File: config.mk
export PLATFORM = ihp-sg13g2
export DESIGN_NAME = piano_tone_scheduler
export DESIGN_NICKNAME = d
export VERILOG_FILES = /design/src/rtl/piano_pkg.sv /design/src/rtl/key_sync.sv /design/src/rtl/piano_tone_scheduler.sv
export SDC_FILE = /design/constraint.sdc
export NUM_CORES = 1
export LEC_CHECK = 0
export ABC_AREA = 1
export BUFFER_PORTS_ARGS = -buffer_cell sg13g2_buf_2
export CORE_UTILIZATION = 65
export DETAILED_ROUTE_END_ITERATION = 8
export HOLD_SLACK_MARGIN = 0.15
export PLACE_DENSITY = 0.93
export SYNTH_ARGS = -nofsm -noshare
export SYNTH_HDL_FRONTEND = slang
export SYNTH_SLANG_ARGS = --single-unit
File: constraint.sdc
create_clock -name clk_in -period 6.3 [get_ports clk_in]
set_clock_uncertainty 0.05 [all_clocks]
set_input_delay 0.945 -clock clk_in [delete_from_list [all_inputs] [get_ports clk_in]]
set_output_delay 0.945 -clock clk_in [all_outputs]
set_load 0.02 [all_outputs]
File: src/rtl/piano_pkg.sv
// Shared constants and types for the piano tone scheduler: note table, FSM states, width helper.
package piano_pkg;

    localparam int unsigned CLK_HZ  = 100_000_000;
    localparam int unsigned N_TABLE = 8;

    // Half-period in clk cycles for C4, D4, E4, F4, G4, A4, B4, C5 at CLK_HZ
    localparam int unsigned HALF_PERIOD [0:N_TABLE-1] = '{
        191110, 170265, 151685, 143172, 127551, 113636, 101239, 95557
    };

    typedef enum logic {
        IDLE = 1'b0,
        PLAY = 1'b1
    } state_t;

    function automatic int unsigned idx_w(input int unsigned n);
        return (n > 1) ? $clog2(n) : 1;
    endfunction

endpackage

File: src/rtl/key_sync.sv
// Two-flop synchroniser bringing the asynchronous key levels into the clk_in domain.
module key_sync #(
    parameter int unsigned W = 8
) (
    input  logic         clk_in,
    input  logic         rst_n,
    input  logic [W-1:0] d,
    output logic [W-1:0] q
);

    logic [W-1:0] meta;

    always_ff @(posedge clk_in) begin
        if (!rst_n) begin
            meta <= '0;
            q    <= '0;
        end else begin
            meta <= d;
            q    <= meta;
        end
    end

endmodule

File: src/rtl/piano_tone_scheduler.sv
// Shares one tone divider among N_KEYS keys (lowest index wins), retuning only at half-period edges.
// Optional macro PIANO_OCTAVE_SHIFT_EN adds an octave_up input that halves the selected half-period.
module piano_tone_scheduler
    import piano_pkg::*;
#(
    parameter int unsigned N_KEYS        = 8,
    parameter int unsigned CNT_W         = 20,
    parameter int unsigned SIM_DIV_SHIFT = 0
) (
    input  logic                      clk_in,
    input  logic                      rst_n,
    input  logic [N_KEYS-1:0]         key,
    output logic                      tone_out,
    output logic                      active,
    output logic [idx_w(N_KEYS)-1:0]  note_idx
`ifdef PIANO_OCTAVE_SHIFT_EN
    ,
    input  logic                      octave_up
`endif
);

    localparam int unsigned IDX_W = idx_w(N_KEYS);

    if (N_KEYS < 1 || N_KEYS > N_TABLE) begin : g_bad_n_keys
        $error("piano_tone_scheduler: N_KEYS must be 1..8");
    end
    if (64'(HALF_PERIOD[0] >> SIM_DIV_SHIFT) > ((64'd1 << CNT_W) - 64'd1)) begin : g_bad_cnt_w
        $error("piano_tone_scheduler: CNT_W too small for the note table");
    end

    logic [N_KEYS-1:0] key_s;
    logic [IDX_W-1:0]  grant;
    logic [CNT_W-1:0]  half;
    int unsigned       entry;

    state_t            state_q, state_d;
    logic [CNT_W-1:0]  counter_q, counter_d;
    logic [CNT_W-1:0]  half_q, half_d;
    logic [IDX_W-1:0]  note_q, note_d;
    logic              tone_q, tone_d;
    logic              active_q, active_d;

    key_sync #(.W(N_KEYS)) u_key_sync (
        .clk_in (clk_in),
        .rst_n  (rst_n),
        .d      (key),
        .q      (key_s)
    );

    // Fixed priority: lowest set index wins
    always_comb begin
        grant = '0;
        for (int i = int'(N_KEYS) - 1; i >= 0; i--) begin
            if (key_s[i]) grant = IDX_W'(i);
        end
    end

    // Half-period of the granted note, floored at 2 so the terminal count is never 0
    always_comb begin
        entry = HALF_PERIOD[grant] >> SIM_DIV_SHIFT;
`ifdef PIANO_OCTAVE_SHIFT_EN
        entry = entry >> octave_up;
`endif
        half = (entry < 2) ? CNT_W'(2) : CNT_W'(entry);
    end

    always_ff @(posedge clk_in) begin
        if (!rst_n) begin
            state_q   <= IDLE;
            counter_q <= '0;
            half_q    <= '0;
            note_q    <= '0;
            tone_q    <= 1'b0;
            active_q  <= 1'b0;
        end else begin
            state_q   <= state_d;
            counter_q <= counter_d;
            half_q    <= half_d;
            note_q    <= note_d;
            tone_q    <= tone_d;
            active_q  <= active_d;
        end
    end

    // Note selection is latched only at phase boundaries so every phase has its owner's full length
    always_comb begin
        state_d   = state_q;
        counter_d = counter_q;
        half_d    = half_q;
        note_d    = note_q;
        tone_d    = tone_q;
        active_d  = active_q;
        unique case (state_q)
            IDLE: begin
                tone_d    = 1'b0;
                active_d  = 1'b0;
                counter_d = '0;
                if (key_s != '0) begin
                    half_d   = half;
                    note_d   = grant;
                    tone_d   = 1'b1;
                    active_d = 1'b1;
                    state_d  = PLAY;
                end
            end
            PLAY: begin
                counter_d = counter_q + CNT_W'(1);
                if (counter_q == half_q - CNT_W'(1)) begin
                    counter_d = '0;
                    if (key_s != '0) begin
                        tone_d = ~tone_q;
                        half_d = half;
                        note_d = grant;
                    end else begin
                        tone_d   = 1'b0;
                        active_d = 1'b0;
                        state_d  = IDLE;
                    end
                end
            end
            default: state_d = IDLE;
        endcase
    end

    assign tone_out = tone_q;
    assign active   = active_q;
    assign note_idx = note_q;

endmodule

Yosys cells after proc, flatten, opt, wreduce, memory -nomap -nowiden
Memories as Yosys holds them, arrays and structs flattened.
Cells that the tools add are included.
{"block": "word_totals", "ff_bits": 62, "mem_bits_ro": 256, "input_bits": 10, "out_inout_bits": 5, "word_cells": 49, "n_memories": 1}
{"block": "classes", "n_mux": 28, "n_bitwise": 3, "reduce_logical": 2, "n_eq_ne": 3, "addsub": 2, "order_cmp": 2}
{"name": "(name not given)", "words": 8, "width": 32, "read_ports": 1, "rd_clocked_by_memory_dff": 0, "write_ports": 0, "line_no": "piano_tone_scheduler.sv:60", "rtl": "entry = HALF_PERIOD[grant] >> SIM_DIV_SHIFT;"}
{"operator": "$mux W20", "count": 4}
{"operator": "$pmux W20 S2", "count": 2}
{"operator": "$mux W32", "count": 2}
{"operator": "$lt A32 B2 Y1 const B", "count": 1}
{"operator": "$mux W3", "count": 10}
{"operator": "$add A20 B1 Y20 const B", "count": 1}
{"operator": "$eq A20 B20 Y1", "count": 1}
{"operator": "$sub A20 B1 Y20 const B", "count": 1}
{"operator": "$reduce_bool A8 Y1", "count": 1}
{"operator": "$mux W1", "count": 6}
{"operator": "$pmux W1 S2", "count": 3}
{"operator": "$pmux W3 S2", "count": 1}
{"operator": "$ge A4 B4 Y1 const B", "count": 1}
{"operator": "$not A3 Y4", "count": 1}
{"operator": "$ne A2 B1 Y1 const B", "count": 1}
{"operator": "$ne A2 B2 Y1 const B", "count": 1}
{"operator": "$not A1 Y1", "count": 2}
{"operator": "$reduce_and A2 Y1", "count": 1}

Longest topological paths before layout
Gate-level depths: netlist (run 1).
{"block": "depth", "ltp_word": 17, "depth_mapped": 24, "mapped_depth_nobuf": 24}

Cells and area by module
A second synthesis (run 1) with hierarchy kept.
{"block": "hier_totals", "cells_unflattened": 441, "hier_area_um2": 5987.4}
{"mod": "piano_tone_scheduler", "n_inst": 1, "cells_each": 391, "area_each_um2": 4893.4, "seq_area_each_um2": 2106.5}
{"mod": "key_sync", "n_inst": 1, "cells_each": 50, "area_each_um2": 1094.1, "seq_area_each_um2": 783.8}

Least setup slack after synthesis (run 1)
Ideal clock, no wire load.
{"block": "synth_timing", "path_kind": "register to register", "startpoint": "reg half_q[0]", "endpoint": "reg tone_q (netlist: tone_out)", "arrival_ps": 1947, "path_stages_with_launch": 17, "path_slack_ps": 4180, "n_path_buf": 1, "path_cell_list": "dfrbpq_1 nor2_2 nand4_1 nor3_2 nand4_1 nor3_2 nand3_1 nor2_2 nand3_1 nand3_1 nand2_1 nor2b_1 nand3_1 nand2_2 buf_2 nand3_1 a21oi_1"}
{"block": "synth_between", "elab_chain_cells": 3}
{"element": "start: declaration", "line_no": "piano_tone_scheduler.sv:38", "rtl": "logic [CNT_W-1:0] half_q, half_d;"}
{"element": "start signal: assignment", "line_no": "piano_tone_scheduler.sv:78", "rtl": "half_q <= half_d;"}
{"element": "$sub A20 B1 Y20", "line_no": "piano_tone_scheduler.sv:108", "rtl": "if (counter_q == half_q - CNT_W'(1)) begin"}
{"element": "$eq A20 B20 Y1", "line_no": "piano_tone_scheduler.sv:108"}
{"element": "$ne A2 B1 Y1 (no line)"}
{"element": "end signal: assignment", "line_no": "piano_tone_scheduler.sv:80", "rtl": "tone_q <= tone_d;"}
{"element": "end: declaration", "line_no": "piano_tone_scheduler.sv:40", "rtl": "logic tone_q, tone_d;"}
No other way between the ends.
A chain may end at the register's enable or synchronous reset.

Worst setup path in the final report (run 1)
{"block": "layout_timing", "startpoint": "reg half_q[0]", "endpoint": "reg counter_q[4]"}
{"block": "layout_between", "elab_chain_cells": 4}
{"element": "$sub A20 B1 Y20", "line_no": "piano_tone_scheduler.sv:108"}
{"element": "$eq A20 B20 Y1", "line_no": "piano_tone_scheduler.sv:108"}
{"element": "$mux W20", "line_no": "piano_tone_scheduler.sv:108"}
{"element": "$pmux W20 S2", "line_no": "piano_tone_scheduler.sv:93", "rtl": "unique case (state_q)"}
{"element": "end signal: assignment", "line_no": "piano_tone_scheduler.sv:77", "rtl": "counter_q <= counter_d;"}
{"element": "end: declaration", "line_no": "piano_tone_scheduler.sv:37", "rtl": "logic [CNT_W-1:0] counter_q, counter_d;"}
No other way between the ends.

==> results of run 1 <==
report_power, final:
part / total [mW] / internal (mW) / switching, mW
combinational: 0.123 / 0.0466 / 0.0768
sequential: 0.551 / 0.537 / 0.0131
clock: 0.298 / 0.193 / 0.105
worst max-delay path, delay by kind of cell, from the launching register on:
kind / cells / cell delay, ps
buf+inv: 4 / 550
simple gates: 14 / 1860
flops: 1 / 210
cells in the final DEF, fill, tap and decap left out, drive strengths merged:
cell type,Yosys,layout
a22oi,2,2
inv,69,74
xnor2,12,12
nand2b,5,5
nor4,1,1
a21o,1,1
dfrbpq,59,59
nand2,112,112
nor2,88,88
buf,11,45
o21ai,6,6
nor2b,5,5
nand4,3,3
nor3,21,21
tiehi,1,59
nand3,36,36
a21oi,12,12
metal layers:
metal   GRT usage  up-vias  part of all wire
Metal5          0        -                 0
Metal4  0.0005507        0             0.038
Metal1          -     1548                 -
Metal3     0.1002       64              0.35
Metal2     0.2241     1090              0.61
cells by family (layout without fill, tap and decap cells):
logic type | Yosys count | in the layout | synth area share
flip-flops | 59 | 59 | 0.4921
XOR/XNOR | 12 | 12 | 0.02966
other | 1 | 59 | 0.001236
AND/OR/NAND/NOR | 271 | 271 | 0.3636
buffers and inverters | 80 | 119 | 0.07878
AO/OA/AOI/OAI | 21 | 21 | 0.03459
final cells by class:
class,instances,share of cell area
sequential,59,0.4217
multi-input combinational,304,0.3666
tie,59,0.06247
clock buffer,17,0.05717
inverter,69,0.05479
timing repair buffer,28,0.03335
clock inverter,5,0.003970
registers in the layout, indices dropped and copies added (netlist names):
register,cells
state_q,1
u_key_sync.meta,8
active,1
note_idx,2
half_q,18
u_key_sync.q,8
counter_q,20
tone_out,1
worst max path at each step:
| stage | end | from |
|---|---|---|
| finish | counter_q[4]$_SDFF_PP0_ | half_q[0]$_SDFFE_PN0P_ |
| floorplan | tone_out$_SDFFE_PN0P_ | half_q[0]$_SDFFE_PN0P_ |
| global route | counter_q[4]$_SDFF_PP0_ | half_q[0]$_SDFFE_PN0P_ |
| CTS | counter_q[4]$_SDFF_PP0_ | half_q[0]$_SDFFE_PN0P_ |
| detailed placement | counter_q[4]$_SDFF_PP0_ | half_q[0]$_SDFFE_PN0P_ |
| global placement | counter_q[2]$_SDFF_PP0_ | half_q[0]$_SDFFE_PN0P_ |
metrics by stage:
stage	power [mW]	util	std cells	hold WS, ps	cell area [µm²]
floorplan	0.6478	-	502	191.2	6294
global placement	0.6700	0.7502	519	192.7	6436
detailed placement	0.6754	0.7502	519	195.0	6436
CTS	0.9780	0.7991	541	199.3	6855
global route	1.016	0.7991	541	207.5	6855
finish	0.9725	0.7991	541	199.3	6855
==> flow_summary_export.csv, run 1 <==
group,metric,value,unit
status,status,"finished with violations",
status,violations,"fanout limit",
synthesis,ys.flop_type,"dfrbpq_1",
floorplan,die_x,130.1,µm
global_route,grt_max_degree,17,
global_route,grt-ovfl-total,0,
hold_path,min_from,"u_key_sync.meta[7]$_SDFF_PN0_",
timing,final_max_slew_viol_count,0,
hold_path,hp-class,"register to register",
synthesis,yosysMostFrequentCell,"nand2_1",
cells_and_area,nFillCells,361,
routing,ant_nets,0,
routing,drtPass1Iterations,4,
routing,wl_metal2,5265,µm
timing,fin_ws,3494,ps
floorplan,die-area,0.01691,mm²
power_and_ir_drop,p_leak,143.9,nW
timing,drv_fanout,1,
timing,timing.setup.tns,0,ps
setup_path,critPathMostFrequentCell,"nand3_1",
synthesis,syn_area,0.005873,mm²
synthesis,ys_types,22,
hold_path,whs_path_depth,2,
cells_and_area,drive_gt1_frac,0.07209,
place,place.gp.congestion,0.4743,
synthesis,postSynthCellCount,444,
clock_tree,ctsResizeCount,0,
cells_and_area,multiInputGateArea,0.002513,mm²
setup_path,critical_path.max_stage_delay,250,ps
setup_path,worstSetupPathType,"register to register",
power_and_ir_drop,p_per_area,141.9,mW/mm²
clock_tree,cts_max_level,4,
synthesis,synth_top_area_frac,0.4921,
timing,rsz0062_at_grt,"no",
global_route,grt_pass1_vias,2670,
power_and_ir_drop,peakVddDrop,1.955,mV
run,cap_viol_max_count,0,
timing,fin_crit_sh,0.4454,
setup_path,worstSetupEndpointType,"register",
routing,wl_metal3,3060,µm
routing,dr_total_vias,2702,
place,place_ws,3545,ps
timing,period_needed,2806,ps
clock_tree,clockRootBuffer,"buf_4",
place,dp_hpwl,6714,µm
cells_and_area,area_delta_synth_final,16.71,%
routing,via_per_inst,4.994,
floorplan,rows,24,
synthesis,ys_seq_area_frac,0.4921,
clock_tree,clkSinkCount,59,
timing,timing.final.hold_violations,0,
cells_and_area,layout.nets,548,
floorplan,die_h,130.1,µm
hold_path,min_to,"u_key_sync.q[7]$_SDFF_PN0_",
floorplan,ioPinCount,15,
clock_tree,clkTransAtPathRegs,30,ps
synthesis,synthTopCellsByCount,"110 x nand2_1, 85 x nor2_1, 69 x inv_1",
clock_tree,post-cts-setup-buffer-count,0,
setup_path,startpoint_type,"register",
clock_tree,clock_path_buffers,2,
floorplan,nWellTaps,0,
global_route,groute.usage.overall,0.07704,
setup_path,rr_worst_depth,18,
setup_path,path_cells,"nor2_2 > nand4_1 > nor3_2 > nand4_1 > nor3_2 > nand3_1 > nor2_2 > nand3_1 > inv_1 > nand3_1 > nand2_1 > nor2_1 > nand3_1 > nand3_1 > buf_1 > buf_1 > buf_1 > nor3_1",
routing,wirelength,8654,µm
routing,drc,0,
timing,setup_violations,0,
clock_tree,cts_tree,"built",
setup_path,crit_slowest_cell,"nand3_1",
cells_and_area,num_antenna_cells,0,
synthesis,ys_seq_elements,59,
routing,wl_per_cell,16.00,µm
clock_tree,cts_hold_buf,0,
global_route,antenna_found_initial,0,
clock_tree,cts_buffers,17,
routing,drtIter0Drc,147,
cells_and_area,regArea,0.002890,mm²
synthesis,synthTopCellsByArea,"dfrbpq_1 49%, nand2_1 14%, nor2_1 11%",
setup_path,arrival,2940,ps
place,port_buffers,14,
setup_path,crit_fanout,8,
setup_path,required,6440,ps
setup_path,r2r_end,"counter_q[4]$_SDFF_PP0_",
setup_path,r2r_slack,3490,ps
timing,tightest_slew,275.4,ps
synthesis,yosysWarnings,1,
routing,route.metal4.wl,327,µm
timing,slew_headroom,0.8902,
synthesis,synth.avg_cell_area,13.23,µm²
floorplan,core-area,0.008578,mm²
clock_tree,clock_latency,330,ps
timing,max_freq,0.3563,GHz
synthesis,yosys.area.top_type,"dfrbpq_1",
setup_path,r2r_start,"half_q[0]$_SDFFE_PN0P_",
global_route,grt_pass1_wl,14950,µm
floorplan,start_util,0.6846,
No activity file was read; power rests on OpenSTA's default activity.
==> run 2: changes to the inputs <==
ABC_AREA = 0   (was 1)
CORE_UTILIZATION = 61   (was 65)
PLACE_DENSITY = 0.88   (was 0.93)
clock period = 2.9 ns   (was 6.3 ns; I/O delays follow)
==> run 2 against run 1 <==
The run still ends with fanout limit unresolved. Sequential share of layout area shrank 1.3 points. First-iteration DRC count grew 41%. Critical path depth shrank 9. Utilization shrank 7.9 points.
==> flow_summary_export.csv, run 2 <==
group,metric,value,unit
place,dp_hpwl,7293,µm
floorplan,nWellTaps,0,
setup_path,worstSetupPathType,"register to register",
clock_tree,cts_max_level,4,
clock_tree,cts_tree,"built",
place,place.gp.congestion,0.4748,
cells_and_area,max_flop_register,"counter_q",
setup_path,arrival,2510,ps
routing,wl_per_cell,20.42,µm
floorplan,core-area,0.009812,mm²
timing,period_needed,2354,ps
power_and_ir_drop,p_leak,212.2,nW
floorplan,die_h,135.2,µm
setup_path,required,3060,ps
clock_tree,clock_path_buffers,2,
synthesis,ys_seq_elements,59,
setup_path,r2r_end,"counter_q[1]$_SDFF_PP0_",
synthesis,syn_area,0.006120,mm²
timing,final_max_slew_viol_count,0,
setup_path,r2r_start,"half_q[1]$_SDFFE_PN0P_",
clock_tree,cts_hold_buf,0,
setup_path,crit_fanout,8,
cells_and_area,reg_top3,"counter_q: 20 flops, half_q: 18 flops",
routing,via_per_inst,5.759,
timing,tightest_slew,437.8,ps
cells_and_area,nFillCells,434,
clock_tree,clock_latency,330,ps
power_and_ir_drop,p_per_area,299.0,mW/mm²
cells_and_area,final_cell_mix,"59 x dfrbpq_1, 59 x tiehi, 37 x and2_1",
power_and_ir_drop,peakVddDrop,2.779,mV
synthesis,synth_top_area_frac,0.4723,
synthesis,yosys.area.top_type,"dfrbpq_1",
clock_tree,clkTransAtPathRegs,30,ps
synthesis,synth-simple-area-share,0.2648,
routing,drc,0,
timing,setup_violations,0,
setup_path,crit_end,"counter_q[1]$_SDFF_PP0_",
floorplan,die_x,135.2,µm
cells_and_area,largest_reg_flops,20,
timing,fin_crit_sh,0.8117,
timing,max_freq,0.4248,GHz
setup_path,crit_start,"half_q[1]$_SDFFE_PN0P_",
cells_and_area,area_delta_synth_final,15.45,%
synthesis,synth_xor_area_frac,0.08301,
synthesis,ys_seq_area_frac,0.4723,
floorplan,die-area,0.01827,mm²
routing,wirelength,9415,µm
routing,ant_nets,0,
setup_path,worstSetupEndpointType,"register",
routing,dr_total_vias,2655,
floorplan,ioPinCount,15,
timing,slew_headroom,0.8254,
clock_tree,clkSinkCount,59,
setup_path,startpoint_type,"register",
setup_path,r2r_slack,550,ps
timing,drv_fanout,1,
synthesis,synthTopCellsByCount,"59 x dfrbpq_1, 37 x and2_1, 36 x nor3_1",
routing,drtIter0Drc,208,
status,status,"finished with violations",
global_route,grt-ovfl-total,0,
global_route,grt_pass1_vias,2658,
clock_tree,clockRootBuffer,"buf_4",
setup_path,rr_worst_depth,9,
timing,timing.setup.tns,0,ps
synthesis,synth-compound-area-share,0.07053,
synthesis,synth_comb_area_leader,"simple AND/OR/NAND/NOR gates",
run,cap_viol_max_count,0,
global_route,grt_pass1_wl,15860,µm
clock_tree,cts_buffers,17,
cells_and_area,layout.nets,468,
floorplan,rows,26,
global_route,groute.usage.overall,0.07881,
hold_path,hp-class,"input pin to register",
floorplan,start_util,0.6237,
synthesis,yosysWarnings,1,
global_route,grt_max_degree,17,
place,port_buffers,14,
clock_tree,ctsResizeCount,0,
global_route,antenna_found_initial,0,
synthesis,postSynthCellCount,363,
place,place_ws,589.5,ps
timing,fin_ws,546.1,ps
cells_and_area,num_antenna_cells,0,
synthesis,ys_types,31,
synthesis,synthMuxAreaShare,0.06819,
timing,rsz0062_at_grt,"no",
synthesis,yosysMostFrequentCell,"dfrbpq_1",
synthesis,synth.avg_cell_area,16.86,µm²
routing,drtPass1Iterations,5,
cells_and_area,drive_gt1_frac,0.07592,
synthesis,ys.flop_type,"dfrbpq_1",
clock_tree,post-cts-setup-buffer-count,0,
timing,timing.final.hold_violations,0,
synthesis,synthTopCellsByArea,"dfrbpq_1 47%, mux2_1 6.8%, and2_1 5.5%",
status,violations,"fanout limit",
-- run 2: worst max-delay path: stages, from the launching register on --
cell and delay (ps):
dfrbpq_1 220, nor4_2 280, nand4_1 360, nor3_1 220, a221oi_1 110, or4_1 230, o21ai_1 260, buf_1 230
buf_1 190, nor3_1 70
-- run 2: worst min-delay path by stage --
stage | startpoint | to | slack, ps | depth (start not counted)
floorplan | u_key_sync.meta[0]$_SDFF_PN0_ | u_key_sync.q[0]$_SDFF_PN0_ | 200 | 1
global placement | u_key_sync.meta[0]$_SDFF_PN0_ | u_key_sync.q[0]$_SDFF_PN0_ | 200 | 1
detailed placement | u_key_sync.meta[4]$_SDFF_PN0_ | u_key_sync.q[4]$_SDFF_PN0_ | 200 | 1
CTS | key[2] | u_key_sync.meta[2]$_SDFF_PN0_ | 190 | 2
global route | key[0] | u_key_sync.meta[0]$_SDFF_PN0_ | 180 | 2
finish | key[2] | u_key_sync.meta[2]$_SDFF_PN0_ | 210 | 2
-- run 2: power breakdown --
group	switching [mW]	internal (mW)	total [mW]
clock	0.229	0.420	0.649
sequential	0.0324	1.16	1.19
combinational	0.146	0.126	0.272
-- run 2: routing by layer --
| layer | vias up | wire length [µm] | GRT usage |
|---|---|---|---|
| Metal2 | 1143 | 5319 | 0.2146 |
| Metal1 | 1439 | - | - |
| Metal4 | 2 | 379 | 0 |
| Metal5 | - | 4 | 0 |
| Metal3 | 71 | 3711 | 0.1126 |
-- run 2: cells by family (layout without fill, tap and decap cells) --
kind of cell	after synthesis	count (layout)
and+or+nand+nor	173	173
buffers and inverters	30	70
DFF	59	59
other	1	59
muxes	23	23
AOI/OAI and AO/OA	42	42
xor gates and xnor gates	35	35
-- run 2: layout make-up --
cell class	count	area, µm²	share of cell area
Clock buffer	17	391.9	0.05547
Sequential cell	59	2890	0.4091
Tie cell	59	428.2	0.06061
Clock inverter	5	27.22	0.003852
Inverter	13	70.76	0.01002
Multi-Input combinational cell	273	2977	0.4214
Timing Repair Buffer	35	279.4	0.03955
-- run 2: per-stage QoR --
step	instances	utilization	total power, mW	hold WS [ps]	instance area [µm²]
6_report	461	0.7200	2.112	207.8	7065
5_1_grt	461	0.7200	2.196	182.2	7065
4_1_cts	461	0.7200	2.120	191.1	7065
3_5_place_dp	439	0.6773	1.467	203.6	6646
3_3_place_gp	439	0.6773	1.457	200.9	6646
2_1_floorplan	421	-	1.416	199.0	6541
==> run 3: changes to the inputs <==
ABC_AREA = 1   (was 0)
clock period = 2.35 ns   (was 2.9 ns; I/O delays follow)
==> run 3 against run 2 <==
The run ends with fanout limit, setup timing unresolved. Maximum frequency is 0.35% lower. Non-clock buffer count is 27 higher. Worst hold slack worse by 1.9 ps. Design area is 5.4% higher. Power is 28% higher. Global-route usage hardly changed. Final cell count is 25% higher. Clock power is 26% higher. Critical path type unchanged. Largest power group unchanged. Count of clock-buffer cells in the layout stayed put. First-iteration DRC count is 46% higher. Utilization is 8.9 points higher.
==> flow_summary_export.csv, run 3 (synthesis gave the netlist of run 1 again) <==
group,metric,value,unit
status,status,"finished with violations",
status,violations,"fanout limit, setup timing",
power_and_ir_drop,power.internal,2.132,mW
timing,setup_violations,3,
cells_and_area,nFillCells,346,
global_route,grt_pass1_vias,2819,
floorplan,die_h,133.1,µm
power_and_ir_drop,combPwrFrac,0.151,
global_route,antenna_found_initial,0,
power_and_ir_drop,seqPwrFrac,0.546,
cells_and_area,largest_reg_flops,20,
timing,max_freq,0.4233,GHz
setup_path,worstSetupEndpointType,"register",
power_and_ir_drop,p_leak,162.1,nW
cells_and_area,stdcell_area,0.007446,mm²
cells_and_area,fin_util,0.8087,
place,place.gp.congestion,0.4668,
global_route,grt-ovfl-total,0,
place,placed_cell_area,0.006546,mm²
timing,slew_headroom,0.8981,
hold_path,hp-class,"register to register",
floorplan,ioPinCount,15,
floorplan,die-area,0.01772,mm²
global_route,groute.usage.overall,0.07886,
cells_and_area,multiInputGateArea,0.002664,mm²
power_and_ir_drop,switching_share,0.2115,
cells_and_area,area_delta_synth_final,26.78,%
timing,timing.setup.tns,-29.57,ps
place,dp_hpwl,6545,µm
setup_path,r2r_start,"half_q[1]$_SDFFE_PN0P_",
clock_tree,clockRootBuffer,"buf_4",
clock_tree,cts_buffers,17,
power_and_ir_drop,power,2.704,mW
timing,period_needed,2362,ps
clock_tree,cts_max_level,4,
routing,ant_nets,0,
run,cap_viol_max_count,0,
timing,final_max_slew_viol_count,0,
setup_path,crit_fanout,5,
timing,drv_fanout,1,
power_and_ir_drop,p_per_area,363.1,mW/mm²
hold_path,min_from,"u_key_sync.meta[7]$_SDFF_PN0_",
floorplan,core-area,0.009208,mm²
clock_tree,cts_tree,"built",
power_and_ir_drop,peakVddDrop,3.975,mV
floorplan,die_x,133.1,µm
clock_tree,clock_latency,330,ps
floorplan,start_util,0.6378,
timing,tightest_slew,255.5,ps
routing,drtIter0Drc,304,
cells_and_area,max_flop_register,"counter_q",
floorplan,rows,25,
power_and_ir_drop,netSwitchingPower,571.9,µW
routing,drc,0,
timing,fin_crit_sh,1.005,
cells_and_area,mostFrequentLayoutCell,"nand2_1",
cells_and_area,layout.nets,582,
routing,wl_per_cell,18.49,µm
setup_path,startpoint_type,"register",
power_and_ir_drop,p_clk_frac,0.303,
clock_tree,clock_path_buffers,2,
timing,fin_ws,-12.31,ps
cells_and_area,reg_top3,"counter_q: 20 flops, half_q: 18 flops",
timing,timing.final.hold_violations,0,
setup_path,arrival,2510,ps
routing,dr_total_vias,3109,
global_route,grt_pass1_wl,15730,µm
floorplan,nWellTaps,0,
clock_tree,clkTransAtPathRegs,30,ps
cells_and_area,drive_gt1_frac,0.1478,
routing,wirelength,10630,µm
place,place_ws,-22.65,ps
timing,rsz0062_at_grt,"yes",
clock_tree,clkSinkCount,59,
setup_path,crit_start,"half_q[1]$_SDFFE_PN0P_",
routing,via_per_inst,5.407,
setup_path,required,2500,ps
cells_and_area,final_cell_mix,"103 x nand2_1, 75 x nor2_1, 72 x inv_1",
global_route,grt_max_degree,17,
cells_and_area,num_antenna_cells,0,
setup_path,worstSetupPathType,"register to register",
routing,drtPass1Iterations,5,
cells_and_area,regArea,0.002896,mm²
place,port_buffers,14,
## run 3: cell count changes in the layout (fill, tap and decap cells not counted), sizes merged, moves of 8 or more
cell / delta
dlygate4sd3: +9
inv: +56
nand2: +94
nor3: -15
mux2: -23
and2: -37
buf: +18
nand3: +20
nor4: -8
nand2b: -8
xnor2: -8
xor2: -15
nor2: +71
## run 3: power by group through the flow
stage	combinational (mW)	clock [mW]	sequential [mW]
global route	0.457	0.880	1.48
detailed placement	0.345	0	1.48
floorplan	0.253	0	1.48
CTS	0.357	0.824	1.47
finish	0.408	0.820	1.48
global placement	0.332	0	1.48
## run 3: repair_timing
action	CTS	global route
setup buffers	0	16
resized for setup	2	41
endpoints found under the hold margin	9	0
hold buffers	9	0
setup endpoints to repair	2	43
pin swaps	0	13
## run 3: critical path, cell delays in order, from the launching register on
cell and delay, ps:
dfrbpq_2 180, nor2_2 80, nand4_1 160, nor3_2 150
nand4_1 190, nor3_2 140, nand3_1 160, nor2_2 100
nand2_1 90, nand2_1 60, nand2_1 60, nand2_1 50
nand2_1 70, nor2b_1 70, nand3_1 110, buf_4 110
nand2_2 60, nand2_2 90, buf_1 80, nand2_1 50
nand2_1 50, nor2_1 80
## run 3: final cells by class
class	count	share of cell area
clock buffers	17	0.05263
clock inverters	5	0.003655
inverters	69	0.05093
multi-input cells	304	0.3577
flip-flops and latches	59	0.3889
tie cells	59	0.05750
repair buffers	62	0.08869
## run 3: metal layers
layer	vias up	wire length [µm]	track usage
Metal5	-	0	0
Metal4	0	1109	0.001594
Metal3	175	3682	0.1131
Metal2	1319	5836	0.2134
Metal1	1615	-	-
## run 3: final timing paths
kind                           endpoint  slack (ps)  cells after the start
max            note_idx[1]$_SDFFE_PN0P_         -10                     21
min reg2reg  u_key_sync.q[7]$_SDFF_PN0_         210                      2
min          u_key_sync.q[7]$_SDFF_PN0_         210                      2
max reg2reg    note_idx[1]$_SDFFE_PN0P_         -10                     21
## run 3: metrics by stage
| step | hold slack (ps) | std cells |
|---|---|---|
| after floorplan | 191.2 | 502 |
| after global placement | 193.1 | 529 |
| after detailed placement | 196.6 | 529 |
| after CTS | 205.8 | 560 |
| after global routing | 222.2 | 575 |
| final | 205.9 | 575 |
